### config.mk
export PLATFORM = ihp-sg13g2
export DESIGN_NAME = bcp_unit_scheduler
export DESIGN_NICKNAME = d
export VERILOG_FILES = /design/src/rtl/bcp_pkg.sv /design/src/rtl/bcp_rr_arbiter.sv /design/src/rtl/bcp_unit_scheduler.sv
export SDC_FILE = /design/constraint.sdc
export NUM_CORES = 1
export LEC_CHECK = 0
export BUFFER_PORTS_ARGS = -buffer_cell sg13g2_buf_2
export CAP_MARGIN = 20
export CORE_MARGIN = 20
export CORE_UTILIZATION = 60
export CTS_CLUSTER_DIAMETER = 80
export DETAILED_ROUTE_END_ITERATION = 10
export HOLD_SLACK_MARGIN = 0.02
export MAX_ROUTING_LAYER = Metal4
export PLACE_DENSITY = 0.86
export SYNTH_ARGS = -nofsm -noshare
export SYNTH_HDL_FRONTEND = slang
export SYNTH_SLANG_ARGS = --single-unit
export TNS_END_PERCENT = 100
### constraint.sdc
create_clock -name clk -period 3.78 [get_ports clk]
set_input_delay 0 -clock clk [delete_from_list [all_inputs] [get_ports clk]]
set_output_delay 0 -clock clk [all_outputs]
set_load 0.01 [all_outputs]
### src/rtl/bcp_pkg.sv
// Shared sizing constants, state encoding and helpers
// for the BCP unit scheduler.
package bcp_pkg;

  localparam int CLAUSE_NUM  = 8;
  localparam int VAR_NUM     = 7;
  localparam int VAR_NUM_LOG = 3;
  localparam int TRAIL_DEPTH = 7;
  localparam int CLAUSE_LOG  = $clog2(CLAUSE_NUM);
  localparam int CNT_W       = $clog2(TRAIL_DEPTH + 1);

  typedef enum logic [2:0] {
    S_IDLE,
    S_SETTLE,
    S_GRANT,
    S_CAPTURE,
    S_BT_POP,
    S_BT_PULSE
  } sched_state_e;

  // One-hot mask of a variable; out-of-range indices give zero.
  function automatic logic [VAR_NUM-1:0] var_mask(
    input logic [VAR_NUM_LOG-1:0] v
  );
    var_mask = VAR_NUM'(1) << v;
  endfunction

endpackage

### src/rtl/bcp_rr_arbiter.sv
// Combinational round-robin arbiter: first request at or
// after ptr_i, wrapping, by rotate then priority-encode.
module bcp_rr_arbiter #(
  parameter int N = 8,
  parameter int W = $clog2(N)
) (
  input  logic [N-1:0] req_i,
  input  logic [W-1:0] ptr_i,
  output logic [W-1:0] win_o,
  output logic         valid_o
);

  logic [N-1:0] rot;
  logic [W-1:0] off;
  logic [W:0]   sum;

  always_comb begin
    rot     = N'({req_i, req_i} >> ptr_i);
    off     = '0;
    valid_o = 1'b0;
    for (int i = N - 1; i >= 0; i--) begin
      if (rot[i]) begin
        off     = W'(i);
        valid_o = 1'b1;
      end
    end
    sum = {1'b0, ptr_i} + {1'b0, off};
    if (sum >= (W+1)'(N)) begin
      sum = sum - (W+1)'(N);
    end
    win_o = sum[W-1:0];
  end

endmodule

### src/rtl/bcp_unit_scheduler.sv
// BCP scheduler: grants clause checkers round-robin, commits
// implied literals to a trail and unwinds them on backtrack.
module bcp_unit_scheduler
  import bcp_pkg::*;
(
  input  logic                              clk,
  input  logic                              rst,
  input  logic                              bcp_start,
  input  logic                              backtrack_req,
  input  logic [CLAUSE_NUM-1:0]             unit_exist,
  input  logic [CLAUSE_NUM*VAR_NUM_LOG-1:0] implication_flat,
  input  logic [CLAUSE_NUM-1:0]             assign_value_in,
  output logic [CLAUSE_NUM-1:0]             checker_en,
  output logic                              backtrack_en,
  output logic [VAR_NUM-1:0]                free,
  output logic [VAR_NUM-1:0]                assignment,
  output logic                              busy,
  output logic                              op_done,
  output logic                              trail_empty,
  output logic                              overflow_err
);

  sched_state_e           state_q, state_d;
  logic [VAR_NUM-1:0]     free_q, free_d;
  logic [VAR_NUM-1:0]     asg_q, asg_d;
  logic [VAR_NUM_LOG-1:0] trail_q [TRAIL_DEPTH];
  logic [CNT_W-1:0]       cnt_q, cnt_d;
  logic [CLAUSE_LOG-1:0]  rr_q, rr_d;
  logic [CLAUSE_LOG-1:0]  win_q, win_d;
  logic [CLAUSE_LOG-1:0]  arb_win;
  logic [VAR_NUM_LOG-1:0] var_q, var_d;
  logic [VAR_NUM_LOG-1:0] impl_var, top_var;
  logic [VAR_NUM-1:0]     cap_mask, pop_mask;
  logic                   ovf_q, ovf_d;
  logic                   arb_valid, push, full;

  bcp_rr_arbiter #(
    .N(CLAUSE_NUM)
  ) u_arb (
    .req_i   (unit_exist),
    .ptr_i   (rr_q),
    .win_o   (arb_win),
    .valid_o (arb_valid)
  );

  assign impl_var = implication_flat[win_q*VAR_NUM_LOG +: VAR_NUM_LOG];
  assign top_var  = trail_q[cnt_q - CNT_W'(1)];
  assign full     = cnt_q == CNT_W'(TRAIL_DEPTH);
  assign cap_mask = var_mask(var_q);
  assign pop_mask = var_mask(top_var);

  always_comb begin
    state_d = state_q;
    free_d  = free_q;
    asg_d   = asg_q;
    cnt_d   = cnt_q;
    rr_d    = rr_q;
    win_d   = win_q;
    var_d   = var_q;
    ovf_d   = ovf_q;
    push    = 1'b0;
    op_done = 1'b0;
    unique case (state_q)
      S_IDLE: begin
        if (backtrack_req) state_d = S_BT_POP;
        else if (bcp_start) state_d = S_SETTLE;
      end
      S_SETTLE: begin
        if (arb_valid) begin
          win_d   = arb_win;
          state_d = S_GRANT;
        end else begin
          op_done = 1'b1;
          state_d = S_IDLE;
        end
      end
      S_GRANT: begin
        var_d   = impl_var;
        rr_d    = (win_q == CLAUSE_LOG'(CLAUSE_NUM - 1))
                ? '0 : win_q + CLAUSE_LOG'(1);
        state_d = S_CAPTURE;
      end
      S_CAPTURE: begin
        if (full) begin
          ovf_d   = 1'b1;
          op_done = 1'b1;
          state_d = S_IDLE;
        end else begin
          free_d  = free_q & ~cap_mask;
          asg_d   = (asg_q & ~cap_mask)
                  | ({VAR_NUM{assign_value_in[win_q]}} & cap_mask);
          push    = 1'b1;
          cnt_d   = cnt_q + CNT_W'(1);
          state_d = S_SETTLE;
        end
      end
      S_BT_POP: begin
        if (cnt_q == '0) begin
          op_done = 1'b1;
          state_d = S_IDLE;
        end else begin
          free_d  = free_q | pop_mask;
          asg_d   = asg_q & ~pop_mask;
          cnt_d   = cnt_q - CNT_W'(1);
          state_d = S_BT_PULSE;
        end
      end
      S_BT_PULSE: begin
        op_done = 1'b1;
        state_d = S_IDLE;
      end
      default: state_d = S_IDLE;
    endcase
  end

  always_ff @(posedge clk or posedge rst) begin
    if (rst) begin
      state_q <= S_IDLE;
      free_q  <= '1;
      asg_q   <= '0;
      cnt_q   <= '0;
      rr_q    <= '0;
      win_q   <= '0;
      var_q   <= '0;
      ovf_q   <= 1'b0;
    end else begin
      state_q <= state_d;
      free_q  <= free_d;
      asg_q   <= asg_d;
      cnt_q   <= cnt_d;
      rr_q    <= rr_d;
      win_q   <= win_d;
      var_q   <= var_d;
      ovf_q   <= ovf_d;
    end
  end

  always_ff @(posedge clk or posedge rst) begin
    if (rst) begin
      for (int i = 0; i < TRAIL_DEPTH; i++) trail_q[i] <= '0;
    end else if (push) begin
      trail_q[cnt_q] <= var_q;
    end
  end

  assign checker_en   = (state_q == S_GRANT)
                      ? (CLAUSE_NUM'(1) << win_q) : '0;
  assign backtrack_en = state_q == S_BT_PULSE;
  assign busy         = state_q != S_IDLE;
  assign trail_empty  = cnt_q == '0;
  assign overflow_err = ovf_q;
  assign free         = free_q;
  assign assignment   = asg_q;

  // With a full trail every variable is assigned; that case
  // surfaces as overflow_err rather than a checker fault.
  assert property (@(posedge clk) disable iff (rst)
    (state_q == S_GRANT && !full) |-> free_q[impl_var]);

endmodule

### ihp-sg13g2_excerpts/config.mk
# Some lines of ihp-sg13g2/config.mk
# The design's config.mk overrides what is set with ?=.
export DONT_USE_CELLS += \
sg13g2_lgcp_1 \
sg13g2_sighold \
sg13g2_slgcp_1 \
sg13g2_dfrbp_2
export IO_PLACER_V ?= Metal2
export IO_PLACER_H ?= Metal3
export CORE_MARGIN ?= 17.5
export PLACE_DENSITY ?= 0.65
export MIN_ROUTING_LAYER    ?= Metal2
export MAX_ROUTING_LAYER    ?= Metal5
### ihp-sg13g2_excerpts/tech.lef
# Some lines of ihp-sg13g2/lef/sg13g2_tech.lef
LAYER Metal1
  TYPE ROUTING ;
  DIRECTION HORIZONTAL ;
  PITCH 0.42 ;
  WIDTH 0.16 ;
END Metal1
LAYER Metal2
  TYPE ROUTING ;
  DIRECTION VERTICAL ;
  PITCH 0.48 ;
  WIDTH 0.20 ;
END Metal2
LAYER Metal3
  TYPE ROUTING ;
  DIRECTION HORIZONTAL ;
  PITCH 0.42 ;
  WIDTH 0.20 ;
END Metal3
LAYER Metal4
  TYPE ROUTING ;
  DIRECTION VERTICAL ;
  PITCH 0.48 ;
  WIDTH 0.20 ;
END Metal4
LAYER Metal5
  TYPE ROUTING ;
  DIRECTION HORIZONTAL ;
  PITCH 0.42 ;
  WIDTH 0.20 ;
END Metal5
# Some lines of ihp-sg13g2/lef/sg13g2_stdcell.lef
SITE CoreSite
  CLASS CORE ;
  SIZE 0.48 BY 3.78 ;
END CoreSite
### ihp-sg13g2_excerpts/setRC.tcl
# Some lines of ihp-sg13g2/setRC.tcl
# Resistance in kohm and capacitance in pF, per um of wire. Final timing uses extracted values instead.
set_layer_rc -layer Metal2 -resistance 2.53519E-03 -capacitance 1.69121E-04
set_layer_rc -layer Metal3 -resistance 1.54329E-03 -capacitance 1.82832E-04
set_layer_rc -layer Metal4 -resistance 6.31424E-04 -capacitance 1.66454E-04
set_layer_rc -layer Metal5 -resistance 6.84051E-04 -capacitance 8.57431E-05
set_wire_rc -signal -resistance 2.07259E-03 -capacitance 1.73072E-04
set_wire_rc -clock -resistance 2.48603E-03 -capacitance 1.44812E-04
### ihp-sg13g2_excerpts/cells.lib
/* Parts of the Liberty data used for synthesis and timing (excerpt, values as in the source). It
   holds, for a selection of cell families, the type with the most total area after synthesis of run
   1. Some cells of the worst setup path after layout of run 1 are included. Delay tables are given
   for some arcs of that path, cut to the rows and columns near its slews and loads. Of an arc's
   conditions, only those that set its delay on the path are kept. Everything else is left out. */
/* ihp-sg13g2/lib/sg13g2_stdcell_typ_1p20V_25C.lib */
library (sg13g2_stdcell_typ_1p20V_25C) {
  delay_model : table_lookup;
  capacitive_load_unit (1,pf);
  leakage_power_unit : "1pW";
  time_unit : "1ns";
  voltage_unit : "1V";
  input_threshold_pct_fall : 50;
  input_threshold_pct_rise : 50;
  nom_temperature : 25;
  nom_voltage : 1.2;
  output_threshold_pct_fall : 50;
  output_threshold_pct_rise : 50;
  slew_lower_threshold_pct_fall : 20;
  slew_lower_threshold_pct_rise : 20;
  slew_upper_threshold_pct_fall : 80;
  slew_upper_threshold_pct_rise : 80;
  operating_conditions (sg13g2_stdcell_typ_1p20V_25C) {
    process : 1;
    temperature : 25;
    voltage : 1.2;
  }
  lu_table_template (TIMING_DELAY_7x7ds1) {
    variable_1 : input_net_transition;
    variable_2 : total_output_net_capacitance;
  }
  cell (sg13g2_a221oi_1) {
    area : 14.5152;
    pin (Y) {
      direction : "output";
      function : "!((A1*A2)+(B1*B2)+C1)";
      timing () {
        related_pin : "A2";
        timing_sense : negative_unate;
        timing_type : combinational;
        when : "(A1 * B1 * !B2 * !C1)";
        cell_rise (TIMING_DELAY_7x7ds1) {
          index_1 ("0.0186, 0.0966");
          index_2 ("0.001, 0.0234");
          values ( \
            "0.118621, 0.318279", \
            "0.148888, 0.349803" \
          );
        }
      }
    }
    pin (A1) {
      direction : "input";
      capacitance : 0.00296655;
      rise_capacitance : 0.00294125;
      fall_capacitance : 0.00299185;
    }
    pin (A2) {
      direction : "input";
      capacitance : 0.00300247;
      rise_capacitance : 0.00305076;
      fall_capacitance : 0.00295419;
    }
    pin (B1) {
      direction : "input";
      capacitance : 0.00292453;
      rise_capacitance : 0.00291621;
      fall_capacitance : 0.00293285;
    }
    pin (B2) {
      direction : "input";
      capacitance : 0.00302059;
      rise_capacitance : 0.00308525;
      fall_capacitance : 0.00295594;
    }
    pin (C1) {
      direction : "input";
      capacitance : 0.0028559;
      rise_capacitance : 0.00293337;
      fall_capacitance : 0.00277843;
    }
  }
  cell (sg13g2_and2_1) {
    area : 9.072;
    pin (X) {
      direction : "output";
      function : "(A*B)";
      timing () {
        related_pin : "B";
        timing_sense : positive_unate;
        timing_type : combinational;
        cell_fall (TIMING_DELAY_7x7ds1) {
          index_1 ("0.0966, 0.174");
          index_2 ("0.001, 0.0234");
          values ( \
            "0.0973659, 0.155017", \
            "0.120862, 0.179861" \
          );
        }
      }
    }
    pin (A) {
      direction : "input";
      capacitance : 0.00254256;
      rise_capacitance : 0.00254437;
      fall_capacitance : 0.00254074;
    }
    pin (B) {
      direction : "input";
      capacitance : 0.00253612;
      rise_capacitance : 0.0025895;
      fall_capacitance : 0.00248274;
    }
  }
  cell (sg13g2_dfrbpq_1) {
    area : 48.9888;
    cell_leakage_power : 510.516;
    pin (Q) {
      direction : "output";
      function : "IQ";
    }
    pin (CLK) {
      direction : "input";
      capacitance : 0.00276968;
      rise_capacitance : 0.00296935;
      fall_capacitance : 0.00253673;
    }
    pin (D) {
      direction : "input";
      capacitance : 0.00141962;
      rise_capacitance : 0.00140953;
      fall_capacitance : 0.00142972;
    }
    pin (RESET_B) {
      direction : "input";
      capacitance : 0.00508666;
      rise_capacitance : 0.00509659;
      fall_capacitance : 0.00507838;
    }
    ff (IQ,IQN) {
      clear : "RESET_B'";
      clocked_on : "CLK";
      next_state : "D";
    }
  }
  cell (sg13g2_mux4_1) {
    area : 38.1024;
    cell_leakage_power : 464.975;
    pin (X) {
      direction : "output";
      function : "(A0*(!S0*!S1))+(A1*(S0*!S1))+(A2*(!S0*S1))+(A3*(S0*S1))";
      timing () {
        related_pin : "S0";
        timing_sense : negative_unate;
        timing_type : combinational;
        when : "(A2 * !A3 * S1)";
        cell_fall (TIMING_DELAY_7x7ds1) {
          index_1 ("0.0966, 0.174, 0.3294");
          index_2 ("0.001, 0.0234");
          values ( \
            "0.234428, 0.315231", \
            "0.259685, 0.3404", \
            "0.296848, 0.377372" \
          );
        }
      }
    }
    pin (A0) {
      direction : "input";
      capacitance : 0.0027824;
      rise_capacitance : 0.00282588;
      fall_capacitance : 0.00273892;
    }
    pin (A1) {
      direction : "input";
      capacitance : 0.00275974;
      rise_capacitance : 0.00280055;
      fall_capacitance : 0.00271894;
    }
    pin (A2) {
      direction : "input";
      capacitance : 0.00278105;
      rise_capacitance : 0.0028228;
      fall_capacitance : 0.0027393;
    }
    pin (A3) {
      direction : "input";
      capacitance : 0.00284281;
      rise_capacitance : 0.00288339;
      fall_capacitance : 0.00280222;
    }
    pin (S0) {
      direction : "input";
      capacitance : 0.00824878;
      rise_capacitance : 0.00983066;
      fall_capacitance : 0.0066669;
    }
    pin (S1) {
      direction : "input";
      capacitance : 0.00501805;
      rise_capacitance : 0.0050733;
      fall_capacitance : 0.0049628;
    }
  }
  cell (sg13g2_nor2_1) {
    area : 7.2576;
    cell_leakage_power : 82.9235;
    pin (Y) {
      direction : "output";
      function : "!(A+B)";
    }
    pin (A) {
      direction : "input";
      capacitance : 0.00304068;
      rise_capacitance : 0.00301218;
      fall_capacitance : 0.00306918;
    }
    pin (B) {
      direction : "input";
      capacitance : 0.00291906;
      rise_capacitance : 0.00299277;
      fall_capacitance : 0.00284534;
    }
  }
  cell (sg13g2_o21ai_1) {
    area : 9.072;
    cell_leakage_power : 126.64;
    pin (Y) {
      direction : "output";
      function : "!((A1+A2)*B1)";
    }
    pin (A1) {
      direction : "input";
      capacitance : 0.00337155;
      rise_capacitance : 0.00346418;
      fall_capacitance : 0.00327892;
    }
    pin (A2) {
      direction : "input";
      capacitance : 0.0033406;
      rise_capacitance : 0.00352754;
      fall_capacitance : 0.00315366;
    }
    pin (B1) {
      direction : "input";
      capacitance : 0.00320963;
      rise_capacitance : 0.00329962;
      fall_capacitance : 0.00311964;
    }
  }
  cell (sg13g2_or2_1) {
    area : 9.072;
    pin (X) {
      direction : "output";
      function : "(A+B)";
      timing () {
        related_pin : "A";
        timing_sense : positive_unate;
        timing_type : combinational;
        cell_fall (TIMING_DELAY_7x7ds1) {
          index_1 ("0.0186, 0.0966");
          index_2 ("0.001, 0.0234, 0.039");
          values ( \
            "0.0927283, 0.157376, 0.193404", \
            "0.122088, 0.187558, 0.223618" \
          );
        }
      }
    }
    pin (A) {
      direction : "input";
      capacitance : 0.00246875;
      rise_capacitance : 0.0024593;
      fall_capacitance : 0.00247819;
    }
    pin (B) {
      direction : "input";
      capacitance : 0.00229712;
      rise_capacitance : 0.00234896;
      fall_capacitance : 0.00224527;
    }
  }
}
; Word-level counts from Yosys, hierarchy flattened
; Index checks and enable logic that the tools add are counted.
[totals]
in_bits = 44
out_inout_bits = 27
word_cells = 107
register_bits = 51
[classes]
n_bitwise = 10
eq_ne = 10
n_mux = 48
shifts = 5
order_cmp = 5
n_addsub = 5
mul = 1
n_reduce_logical = 8
[op_table]
columns = op, n
row1 = 2-to-1 mux 3 bit, 18
row2 = bitwise AND 7 bit, 4
row3 = 2-to-1 mux 7 bit, 4
row4 = one-hot mux 7 bit (2 select lines), 2
row5 = indexed part select 24 x 6 -> 3 bit, 1
row6 = bitwise mux 21 bit, 1
row7 = right shift 16 x 3 -> 8 bit, 1
row8 = 2-to-1 mux 1 bit, 15
row9 = one-hot mux 3 bit (5 select lines), 1
row10 = NOT 7 bit, 2
row11 = OR 7 bit, 2
row12 = "<< shifter 1 x 3 -> 7 bit, first input constant", 2
row13 = "== test 3 bit, second input constant", 4
row14 = ">= comparator 4 bit, second input constant", 3
row15 = binary-select mux 3 bit (select 3 bit), 1
row16 = demux 3 bit (select 3 bit), 1
row17 = 2-to-1 mux 8 bit, 1
row18 = NOT 3 -> 4 bit, 2
row19 = "<< shifter 1 x 3 -> 8 bit, first input constant", 1
row20 = "adder 3 x 1 -> 3 bit, second input constant", 2
row21 = "== test 3 x 2 -> 1 bit, second input constant", 2
row22 = logical NOT 3 bit, 2
row23 = one-hot mux 3 bit (2 select lines), 1
row24 = "subtractor 3 x 1 -> 3 bit, second input constant", 2
row25 = other kinds (15), 17

; Depth between registers and ports, before layout
; Gate-level depths: netlist of run 1.
[logic_depth]
word_depth = 12
mapped_depth = 11
depth_no_buf = 8

; Hierarchy
; A second synthesis of run 1 with hierarchy kept.
[hier_totals]
hier_cells = 384
hier_area_um2 = 6580.7
[modules_own_cells]
columns = mod, area_each_um2, seq_area_each_um2, instances, cells_per_inst
row1 = bcp_unit_scheduler, 5312.4, 2498.4, 1, 289
row2 = bcp_rr_arbiter, 1268.3, 0.0, 1, 95

; Worst setup path after synthesis of run 1
; No wires, ideal clock.
[synth_path]
kind = flip-flop to flip-flop
start = reg rr_q[1]
end = reg win_q[2]
setup_time_ps = 118
n_path_buf = 1
path_slack_ps = 2287
arrival_time_ps = 1374
t_required_ps = 3662
period_less_slack_ps = 1493
stages_incl_launch_ff = 10
path_cell_list = dfrbpq_1 buf_16 mux2_2 mux2_1 or2_1 a221oi_1 nor2_1 a221oi_1 xnor2_1 mux2_1
[synth_via]
elab_chain_cells = 12
word_cells_on_any_way = 22
classes_between = add/sub (2) / order compare (1) / shift (1) / mux (17) / reduce/logical (1)
[synth_rtl]
columns = element, line_no
row1 = from (decl), bcp_unit_scheduler.sv:28  ; logic [CLAUSE_LOG-1:0] rr_q, rr_d;
row2 = from (signal assigned), bcp_unit_scheduler.sv:131  ; rr_q <= rr_d;
row3 = right shift 16 x 3 -> 8 bit, bcp_rr_arbiter.sv:18  ; rot = N'({req_i, req_i} >> ptr_i);
row4 = 2-to-1 mux 3 bit (8 in a row), bcp_rr_arbiter.sv:22  ; if (rot[i]) begin
row5 = adder 3 x 3 -> 4 bit, bcp_rr_arbiter.sv:27  ; sum = {1'b0, ptr_i} + {1'b0, off};
row6 = >= comparator 4 bit or subtractor 3 x 1 -> 3 bit (tied branches), "bcp_rr_arbiter.sv:28, bcp_rr_arbiter.sv:29"
row7 = 2-to-1 mux 3 bit, bcp_rr_arbiter.sv:28  ; if (sum >= (W+1)'(N)) begin
row8 = to (signal assigned), bcp_unit_scheduler.sv:132  ; win_q <= win_d;
row9 = to (decl), bcp_unit_scheduler.sv:29  ; logic [CLAUSE_LOG-1:0] win_q, win_d;
; Parallel ways exist; a longest one is shown, timed or not.
; A chain may end at the register's enable or synchronous reset.

; Final worst setup path of run 1
; Ends and elaborated chain as after synthesis.

; Use of the excerpt's cells after synthesis of run 1
[synth_cells_by_type]
columns = cell_type, n, area_um2
row1 = dfrbpq_1, 51, 2498.4
row2 = mux4_1, 15, 571.5
row3 = nor2_1, 48, 348.4
row4 = o21ai_1, 22, 199.6
row5 = and2_1, 11, 99.8
row6 = or2_1, 11, 99.8
row7 = a221oi_1, 4, 58.1
row8 = types not in the excerpt (22), 209, 2336.6
row9 = total, 371, 6212.2

; Worst setup path after layout of run 1, arc by arc
; Loads are pin plus wire capacitance. Wire resistance can move a delay away from a plain table lookup.
[layout_launch]
kind = flip-flop to flip-flop
launch_clk_at_ns = 0.2274
[layout_arcs]
columns = cell_type, pins, edges, input_wire_delay_ns, input_transition_ns, load_cap_pF, arc_delay_ns, out_arrival_ns
row1 = dfrbpq_1, CLK -> Q, rise -> rise, 0.0000, 0.0477, 0.0427, 0.2892, 0.5166
row2 = buf_1, A -> X, rise -> rise, 0.0006, 0.1779, 0.0473, 0.2382, 0.7554
row3 = buf_1, A -> X, rise -> rise, 0.0003, 0.1978, 0.0487, 0.2458, 1.0015
row4 = mux4_1, S0 -> X, rise -> fall, 0.0004, 0.2034, 0.0124, 0.3076, 1.3096
row5 = or2_1, A -> X, fall -> fall, 0.0000, 0.0682, 0.0095, 0.1361, 1.4457
row6 = a221oi_1, C1 -> Y, fall -> rise, 0.0001, 0.0457, 0.0077, 0.1211, 1.5668
row7 = o21ai_1, A1 -> Y, rise -> fall, 0.0001, 0.1611, 0.0136, 0.1513, 1.7182
row8 = and2_1, B -> X, fall -> fall, 0.0001, 0.1082, 0.0112, 0.1272, 1.8456
row9 = a221oi_1, A2 -> Y, fall -> rise, 0.0001, 0.0457, 0.0074, 0.1865, 2.0322
row10 = xnor2_1, A -> Y, rise -> rise, 0.0001, 0.1604, 0.0039, 0.1305, 2.1627
row11 = mux2_1, A1 -> X, rise -> rise, 0.0000, 0.0750, 0.0024, 0.1024, 2.2651
[layout_capture]
arrival_time_ns = 2.2652
t_required_ns = 3.8949
path_slack_ns = 1.6298

==> flow_summary.ini, run 1 <==
[floorplan]
y_dimension_of_the_die_microns = 142
die-width_microns = 142
placeableCoreArea_sq_mm = 0.00995
design.die.area_sq_mm = 0.0201
start_util_pct = 62.4
fp-row-count = 26
floorplan.io_pins = 71
nWellTaps = 0

[drt]
routed_wl_microns = 11700
avgViaCountPerCell = 6.28
first_iter_violations = 209
first_pass_iters = 4
drcViolationCount = 0
detail-route-antenna-nets = 0
vias = 2840
wire_per_inst_microns = 25.9

[clock_network]
cts.hold.buffers_added = 1
insertion_delay_ns = 0.23
tritoncts.num_buffers = 9
clock_tree.htree_level_count = 3
numClockSinks = 51
cts.repair_timing.setup_buffer_count = 0
clk_root_buffer_cell = buf_4
clock_tree_from_tritoncts = built
cts.reportedPaths.clkPinSlew_ns = 0.05
cts-root-to-sink-buffers = 2
postCtsResizedCells = 0

[synthesis]
synthMuxAreaShare_pct = 21.1
synth.ff_latch_count = 51
ys_seq_area_share_pct = 40.2
post_synth.cell_area_avg_sq_um = 16.7
synthXorXnorAreaFrac_pct = 1.40
synthesis.area_sq_mm = 0.00621
synth.net_count = 415
yosys_warnings = 1
synth_simple_gate_area_share_pct = 22.0
synth.distinct_cells = 29
post_synth_inst_count = 371
synth_comb_area_leader = simple AND/OR/NAND/NOR gates
compound_gate_portion_of_the_synthesized_area_pct = 7.85

[sta]
finalHoldViolCount = 0
worstMarginPinSlew_ns = 0.376
tns_ns = 0
setup_viol = 0
setup_repair_after_global_routing_missed_its_margin = no
slew_violations = 0
timing.hold.ws_ns = 0.0912
crit_share_post_route_pct = 56.9
setup_slack_ns = 1.63
max_freq_ghz = 0.465
timing.slew.headroom_pct = 85.0
fin_crit_ns = 2.15
worst_clock_skew_ns = 0.00495
fanout_violations = 0

[finish]
post_route_cells_drive_above_1_share_pct = 19.9
final.fill_count = 493
area_growth_pct = 10.4
final_cell_count_no_fill = 452
num-nets-final = 493
antenna_cells_inserted = 0

[grt]
global_route.usage.total_pct = 11.2
number_of_antenna_violations_at_the_first_check_in_global_routing = 0
pin_count_of_the_biggest_net_entering_global_routing = 9
first_global_vias = 2873
overflow = 0
wire_length_of_the_first_global_routing_pass_microns = 18500

[min_path]
min-delay-path-class = in2async

[setup_path]
setup.worst_path.end = win_q[2]$_DFFE_PP0P_
worst_r2r_startpoint = rr_q[1]$_DFFE_PP0P_
crit_fanout = 8
crit-reg2reg-capture = win_q[2]$_DFFE_PP0P_
timing.critical_path.from_type = register
arrival_ns = 2.27
reg2regPathDepth = 10
worstSetupEndpointType = register
setup.reg_to_reg.worst_slack_ns = 1.63
crit_type = reg2reg
worst_setup_path_startpoint = rr_q[1]$_DFFE_PP0P_
critical_path_data_required_time_ns = 3.89

[power]
ir_worst_vdd_mv = 3.14
power.density_cell_area_mw_per_mm2 = 364
static-leakage-power_uw = 0.231

[job]
max_cap_viol_count = 0

[placement]
dp.final_hpwl_microns = 9470
place_ws_ns = 1.68
post-place-cells = 437
place_congestion = 0.722
portBuffers = 70

[run_status]
outcome = finished clean
[power breakdown]
| part | internal, uW | switching (uW) | total [uW] |
|---|---|---|---|
| Clock | 91.7 | 113 | 205 |
| Combinational | 570 | 526 | 1100 |
| Sequential | 1060 | 141 | 1200 |
[Yosys cell counts (all sizes together)]
| library cell | count | area, sq um |
|---|---|---|
| or3 | 1 | 12.7 |
| inv | 18 | 99.8 |
| nand3 | 5 | 45.4 |
| and2 | 11 | 99.8 |
| nand2 | 20 | 145 |
| nand2b | 13 | 118 |
| a21o | 2 | 25.4 |
| a21oi | 13 | 118 |
| nor2b | 14 | 127 |
| nor3 | 32 | 298 |
| nor4 | 3 | 32.7 |
| a221oi | 4 | 58.1 |
| o21ai | 22 | 200 |
| xnor2 | 6 | 87.1 |
| or2 | 11 | 99.8 |
| nor2 | 48 | 348 |
| a22oi | 8 | 86.8 |
| and3 | 3 | 38.1 |
| mux2 | 40 | 742 |
| dfrbpq | 51 | 2500 |
| buf | 31 | 361 |
| mux4 | 15 | 572 |
[routing by layer]
metal   vias up  share of wire, %  global-route usage (%)  wire (microns)
Metal2     1267                56                    21.5            6550
Metal3       78                41                    11.8            4800
Metal4        0               3.1                       0             359
Metal1     1495                 -                       -               -
Metal5        -                 0                       -               0
[stage by stage]
| step | area (sq um) | util, % | total power [uW] |
|---|---|---|---|
| 6_report | 6860 | 68.9 | 2500 |
| 5_1_grt | 6860 | 68.9 | 2640 |
| 4_1_cts | 6860 | 68.9 | 2500 |
| 3_5_place_dp | 6680 | 67.1 | 2300 |
| 3_3_place_gp | 6680 | 67.1 | 2250 |
| 2_1_floorplan | 6210 | - | 2080 |
[layout make-up]
cell class                      instances  area, sq um  share of cell area [%]
Clock inverter                          5         27.2                   0.397
Clock buffer                            9          131                    1.91
Timing Repair Buffer                   98          847                    12.4
Sequential cell                        51         2500                    36.4
Multi-Input combinational cell        271         3250                    47.4
Inverter                               18         99.8                    1.46
[cells by family after synthesis]
group	count (synthesis)
AOI/OAI and AO/OA	49
buffers and inverters	49
DFF	51
xor gates and xnor gates	6
muxes	55
and+or+nand+nor	161
[flip-flops by register name (all words and copies together), names as in the netlist]
| name | count |
|---|---|
| trail_q | 21 |
| assignment | 7 |
| state_q | 3 |
| free | 7 |
| overflow_err | 1 |
| win_q | 3 |
| rr_q | 3 |
| cnt_q | 3 |
| var_q | 3 |
[cell usage in the layout (no fill, tap or decap), drive strengths merged, types with 13 or more instances in the layout]
| cell type | synthesis | final |
|---|---|---|
| mux4 | 15 | 15 |
| a21oi | 13 | 13 |
| nand2b | 13 | 13 |
| dfrbpq | 51 | 51 |
| inv | 18 | 23 |
| nand2 | 20 | 20 |
| o21ai | 22 | 22 |
| buf | 31 | 106 |
| nor2 | 48 | 48 |
| nor3 | 32 | 32 |
| mux2 | 40 | 40 |
| nor2b | 14 | 14 |
[worst max-delay path: stages, from the launching register on]
cell      delay, ns
dfrbpq_1       0.29
buf_1          0.24
buf_1          0.25
mux4_1         0.31
or2_1          0.14
a221oi_1       0.12
o21ai_1        0.15
and2_1         0.13
a221oi_1       0.19
xnor2_1        0.13
mux2_1         0.10
[how the worst min path moves through the flow]
stage,startpoint,endpoint,slack (ns),depth (start not counted)
6_report,rst,cnt_q[0]$_DFFE_PP0P_,0.09,2
4_1_cts,rst,cnt_q[0]$_DFFE_PP0P_,0.07,2
2_1_floorplan,backtrack_req,state_q[2]$_DFFE_PP0P_,0.14,2
3_3_place_gp,backtrack_req,state_q[2]$_DFFE_PP0P_,0.23,3
5_1_grt,rst,cnt_q[0]$_DFFE_PP0P_,0.08,2
3_5_place_dp,backtrack_req,state_q[2]$_DFFE_PP0P_,0.23,3
No activity file was read; power rests on OpenSTA's default activity.
==> run 2: changes to the inputs <==
--- a/config.mk
+++ b/config.mk
@@ -5,15 +5,16 @@
 export SDC_FILE = /design/constraint.sdc
 export NUM_CORES = 1
 export LEC_CHECK = 0
+export ABC_AREA = 1
 export BUFFER_PORTS_ARGS = -buffer_cell sg13g2_buf_2
 export CAP_MARGIN = 20
 export CORE_MARGIN = 20
-export CORE_UTILIZATION = 60
+export CORE_UTILIZATION = 50
 export CTS_CLUSTER_DIAMETER = 80
 export DETAILED_ROUTE_END_ITERATION = 10
 export HOLD_SLACK_MARGIN = 0.02
 export MAX_ROUTING_LAYER = Metal4
-export PLACE_DENSITY = 0.86
+export PLACE_DENSITY = 0.77
 export SYNTH_ARGS = -nofsm -noshare
 export SYNTH_HDL_FRONTEND = slang
 export SYNTH_SLANG_ARGS = --single-unit
==> constraint.sdc (replaced) <==
create_clock -name clk -period 1.8 [get_ports clk]
set_input_delay 0 -clock clk [delete_from_list [all_inputs] [get_ports clk]]
set_output_delay 0 -clock clk [all_outputs]
set_load 0.01 [all_outputs]
==> flow_summary.ini, run 2 <==
[setup_path]
setup.worst_path.end = state_q[0]$_DFFE_PP0P_
crit_fanout = 7
worst_path_cell_with_the_longest_stage_delay = dlygate4sd3_1
worstSetupEndpointType = register
crit_type = reg2reg
crit_cells = 8
timing.critical_path.from_type = register
worst_r2r_startpoint = cnt_q[1]$_DFFE_PP0P_
crit-reg2reg-capture = state_q[0]$_DFFE_PP0P_
wp_buf_inv = 4
reg2regPathDepth = 8
list_of_cells_traversed_by_the_critical_path = nand2_1, inv_1, buf_1, a21oi_1, nor2_1, buf_1, a22oi_1, dlygate4sd3_1
cell_seen_most_often_among_critical_path_stages = buf_1
critical_path_data_required_time_ns = 1.92
cpLargestDelayFamily = buffers and inverters
worst_setup_path_startpoint = cnt_q[1]$_DFFE_PP0P_
setup.reg_to_reg.worst_slack_ns = 0.20
arrival_ns = 1.73
cpPeakStageDelay_ns = 0.39

[synthesis]
synth.distinct_cells = 29
synth_most_common_cell = nand2_1
synth_ff_type = dfrbpq_1
post_synth_inst_count = 425
ys_seq_area_share_pct = 44.3
synthesis.area_sq_mm = 0.00565
yosys.area.top_type = dfrbpq_1
synth.net_count = 469
yosys.area.top_type_share_pct = 44.3
yosys_warnings = 1
post_synth.cell_area_avg_sq_um = 13.3
post_synth_most_frequent_cells = nand2_1, inv_1, dfrbpq_1
synth.ff_latch_count = 51
synth_top_area_cells = dfrbpq_1, nand2_1, nand3_1

[floorplan]
placeableCoreArea_sq_mm = 0.0108
design.die.area_sq_mm = 0.0214
floorplan.io_pins = 71
nWellTaps = 0
y_dimension_of_the_die_microns = 146
die-width_microns = 146
fp-row-count = 27
start_util_pct = 52.2

[run_status]
outcome = finished clean

[drt]
dr_wl_metal4_microns = 405
wirelength_metal2_microns = 6280
avgViaCountPerCell = 5.83
drcViolationCount = 0
routed_wl_microns = 11900
wire_per_inst_microns = 22.2
dr_wl_metal3_microns = 5210
vias = 3119
first_pass_iters = 4
detail-route-antenna-nets = 0
first_iter_violations = 145

[finish]
leading_cell_type_in_the_layout_fill_and_taps_excluded = nand2_1
antenna_cells_inserted = 0
post_route_cells_drive_above_1_share_pct = 18.3
final.fill_count = 610
final_cell_count_no_fill = 535
area_growth_pct = 17.0
ff_latch_area_sq_mm = 0.00250
num-nets-final = 576
combined_area_of_the_multi_input_logic_cells_sq_mm = 0.00272
number_of_flip_flops_in_the_largest_register = 21
most_frequent_cells_in_the_layout = nand2_1, buf_2, inv_1
largest_register = trail_q

[clock_network]
clk_root_buffer_cell = buf_4
cts-root-to-sink-buffers = 2
numClockSinks = 51
insertion_delay_ns = 0.24
clock_tree.htree_level_count = 3
tritoncts.num_buffers = 9
cts.reportedPaths.clkPinSlew_ns = 0.05
clock_tree_from_tritoncts = built

[sta]
slew_violations = 0
worst_clock_skew_ns = 0.00638
setup_viol = 0
fanout_violations = 0
tns_ns = 0
finalHoldViolCount = 0
crit_share_post_route_pct = 89.0
worstMarginPinSlew_ns = 0.249
timing.slew.headroom_pct = 90.1
max_freq_ghz = 0.624
fin_crit_ns = 1.60

[min_path]
min-delay-path-class = in2reg

[grt]
first_global_vias = 3111
wire_length_of_the_first_global_routing_pass_microns = 18900
pin_count_of_the_biggest_net_entering_global_routing = 9
global_route.usage.total_pct = 10.7
number_of_antenna_violations_at_the_first_check_in_global_routing = 0
overflow = 0

[placement]
portBuffers = 70
dp.final_hpwl_microns = 9630
post-place-cells = 516
place_congestion = 0.760

[power]
ir_worst_vdd_mv = 16.4
power.density_cell_area_mw_per_mm2 = 746
static-leakage-power_uw = 0.292

[job]
max_cap_viol_count = 0
run 2: stage by stage:
stage          util, %  power (uW)  cell area [sq um]  hold WS (ns)  worst slack, ns
6_report          61.0        4930               6610        0.0585            0.198
5_1_grt           61.0        5260               6610        0.0620         -0.00788
4_1_cts           60.9        4930               6600        0.0519            0.152
3_5_place_dp      58.9        4470               6370         0.177            0.238
3_3_place_gp      58.9        4400               6370         0.176            0.286
2_1_floorplan        -        3880               5650         0.107            0.504
run 2: per-layer routing:
layer | GRT usage, % | vias to the layer above | part of all wire [%]
Metal5 | - | - | 0
Metal2 | 19.7 | 1386 | 53
Metal3 | 11.9 | 68 | 44
Metal1 | - | 1665 | -
Metal4 | 0 | 0 | 3.4
run 2: cell families after synthesis:
kind of cell	Yosys count	synth area share (%)
simple gates	221	32.1
buf+inv	63	7.58
flops	51	44.3
xor+xnor	6	1.54
compound gates	84	14.5
run 2: cell type report:
| type | instances | area share [%] |
|---|---|---|
| timing repair buffer | 104 | 13.9 |
| multi-input combinational | 311 | 41.2 |
| clock buffer | 9 | 1.98 |
| sequential | 51 | 37.8 |
| clock inverter | 5 | 0.412 |
| inverter | 55 | 4.67 |
run 2: worst min-delay path by stage:
stage                                     from                      to  cells after the start
after floorplan                  backtrack_req  state_q[2]$_DFFE_PP0P_                      2
after global placement               bcp_start  state_q[0]$_DFFE_PP0P_                      3
after detailed placement             bcp_start  state_q[0]$_DFFE_PP0P_                      3
after CTS                 implication_flat[15]    var_q[0]$_DFFE_PP0P_                      5
after global routing      implication_flat[15]    var_q[0]$_DFFE_PP0P_                      5
final                     implication_flat[15]    var_q[0]$_DFFE_PP0P_                      5
run 2: worst min-delay path, stage by stage:
cell	delay (ns)
buf_2	0.06
nand2_1	0.04
nand3_1	0.08
nand3_1	0.05
o21ai_1	0.04
run 2: timing repair:
| item | CTS | global route |
|---|---|---|
| gates resized for setup | 0 | 2 |
| hold buffers | 4 | 0 |
| setup buffers | 0 | 1 |
| setup endpoints to repair | 0 | 1 |
| hold endpoints to repair | 4 | 0 |
run 2: where the power goes:
part / internal, uW / total (uW) / switching, uW
clock network: 192 / 432 / 239
logic: 795 / 2100 / 1300
registers: 2190 / 2400 / 208
total: 3180 / 4930 / 1750
==> run 3: changes to the inputs <==
--- a/config.mk
+++ b/config.mk
@@ -10,6 +10,7 @@
 export CAP_MARGIN = 20
 export CORE_MARGIN = 20
 export CORE_UTILIZATION = 50
+export CTS_BUF_LIST = sg13g2_buf_8 sg13g2_buf_16
 export CTS_CLUSTER_DIAMETER = 80
 export DETAILED_ROUTE_END_ITERATION = 10
 export HOLD_SLACK_MARGIN = 0.02
==> flow_summary.ini, run 3 (synthesis gave the netlist of run 2 again) <==
[run_status]
outcome = finished clean

[clock_network]
insertion_delay_ns = 0.18
cts.reportedPaths.clkPinSlew_ns = 0.03
clock_tree.htree_level_count = 3
numClockSinks = 51
clock_tree_from_tritoncts = built
cts.repair_timing.setup_buffer_count = 0
postCtsResizedCells = 0
cts-root-to-sink-buffers = 2
tritoncts.num_buffers = 9
clk_root_buffer_cell = buf_8

[drt]
drcViolationCount = 0
avgViaCountPerCell = 5.80
routed_wl_microns = 11800
first_iter_violations = 154
detail-route-antenna-nets = 0
vias = 3086
wire_per_inst_microns = 22.1
wirelength_metal2_microns = 6250
dr_wl_metal3_microns = 5170
dr_wl_metal4_microns = 345
first_pass_iters = 4

[sta]
timing.slew.headroom_pct = 90.5
fanout_violations = 0
timing.hold.ws_ns = 0.0912
worst_clock_skew_ns = 0.00416
tns_ns = 0
crit_share_post_route_pct = 87.7
setup_viol = 0
setup_slack_ns = 0.222
max_freq_ghz = 0.634
finalHoldViolCount = 0
worstMarginPinSlew_ns = 0.239
slew_violations = 0
fin_crit_ns = 1.58
setup_repair_after_global_routing_missed_its_margin = no

[setup_path]
timing.critical_path.from_type = register
arrival_ns = 1.64
cell_seen_most_often_among_critical_path_stages = nand2_1
cpLargestDelayFamily = simple AND/OR/NAND/NOR gates
cpPeakStageDelay_ns = 0.24
crit_type = reg2reg
critical_path_data_required_time_ns = 1.86
worstSetupEndpointType = register
crit_fanout = 8
wp_buf_inv = 1
worst_path_cell_with_the_longest_stage_delay = dfrbpq_1
list_of_cells_traversed_by_the_critical_path = buf_1, nand2_1, nand3_1, nand2_1, nand2_1, nand2_2, nand2_1, nand2_1, nand2_2, nand2_2, xnor2_1, nand3_1, nand3_1, nand3_1, nand2_1

[finish]
post_route_cells_drive_above_1_share_pct = 18.0
antenna_cells_inserted = 0
number_of_flip_flops_in_the_largest_register = 21
area_growth_pct = 17.7
final_core_util_pct = 61.4
most_frequent_cells_in_the_layout = nand2_1, buf_2, inv_1
num-nets-final = 573
leading_cell_type_in_the_layout_fill_and_taps_excluded = nand2_1
largest_register = trail_q
final_cell_count_no_fill = 532

[placement]
post-place-cells = 516
place_congestion = 0.760
dp.final_hpwl_microns = 9630
place_ws_ns = 0.238
portBuffers = 70

[floorplan]
design.die.area_sq_mm = 0.0214
die-width_microns = 146
fp-row-count = 27
y_dimension_of_the_die_microns = 146
start_util_pct = 52.2
floorplan.io_pins = 71
nWellTaps = 0
placeableCoreArea_sq_mm = 0.0108

[power]
power.density_cell_area_mw_per_mm2 = 769
static-leakage-power_uw = 0.292
ir_worst_vdd_mv = 16.2

[grt]
wire_length_of_the_first_global_routing_pass_microns = 18800
global_route.usage.total_pct = 10.6
overflow = 0
number_of_antenna_violations_at_the_first_check_in_global_routing = 0
first_global_vias = 3105
pin_count_of_the_biggest_net_entering_global_routing = 9

[min_path]
min-delay-path-class = in2async

[job]
max_cap_viol_count = 0
==> run 3: path summary, 6_finish.rpt <==
path                                     startpoint  slack, ns                        to  depth (start not counted)
min reg2reg                overflow_err$_DFFE_PP0P_       0.28  overflow_err$_DFFE_PP0P_                          1
max                             rr_q[0]$_DFFE_PP0P_       0.22      win_q[2]$_DFFE_PP0P_                         15
min                                             rst       0.09       free[4]$_DFFE_PP1P_                          2
min in group clk               implication_flat[15]       0.12      var_q[0]$_DFFE_PP0P_                          5
max reg2reg                     rr_q[0]$_DFFE_PP0P_       0.22      win_q[2]$_DFFE_PP0P_                         15
max in group asynchronous                       rst       1.18    trail_q[9]$_DFFE_PP0P_                          4
==> run 3: power by group <==
| group | switching [uW] | total, uW | internal, uW |
|---|---|---|---|
| Sequential | 206 | 2400 | 2190 |
| Clock | 272 | 648 | 376 |
| Combinational | 1290 | 2060 | 768 |
| Total | 1770 | 5110 | 3340 |
==> run 3: final cells by class <==
cell class / count / area (sq um)
inverters: 55 / 308
fillers: 606 / 4180
multi-input cells: 311 / 2720
clock inverters: 5 / 27.2
flip-flops and latches: 51 / 2500
clock buffers: 9 / 212
repair buffers: 101 / 878
==> run 3: routing by layer <==
metal	vias to the layer above	share of wire (%)	GRT usage, %
Metal2	1370	53	18.9
Metal3	58	44	12.3
Metal5	-	0	-
Metal4	0	2.9	0
Metal1	1658	-	-
==> run 3: stage by stage <==
step           area, sq um  total power [uW]
2_1_floorplan         5650              3880
6_report              6640              5110
4_1_cts               6640              5120
3_5_place_dp          6370              4470
5_1_grt               6640              5450
3_3_place_gp          6370              4400
==> run 3: repair_timing <==
item / CTS / global route
endpoints found under the setup margin: 0 / 0
hold endpoints to repair: 2 / 0
hold buffers: 2 / 0
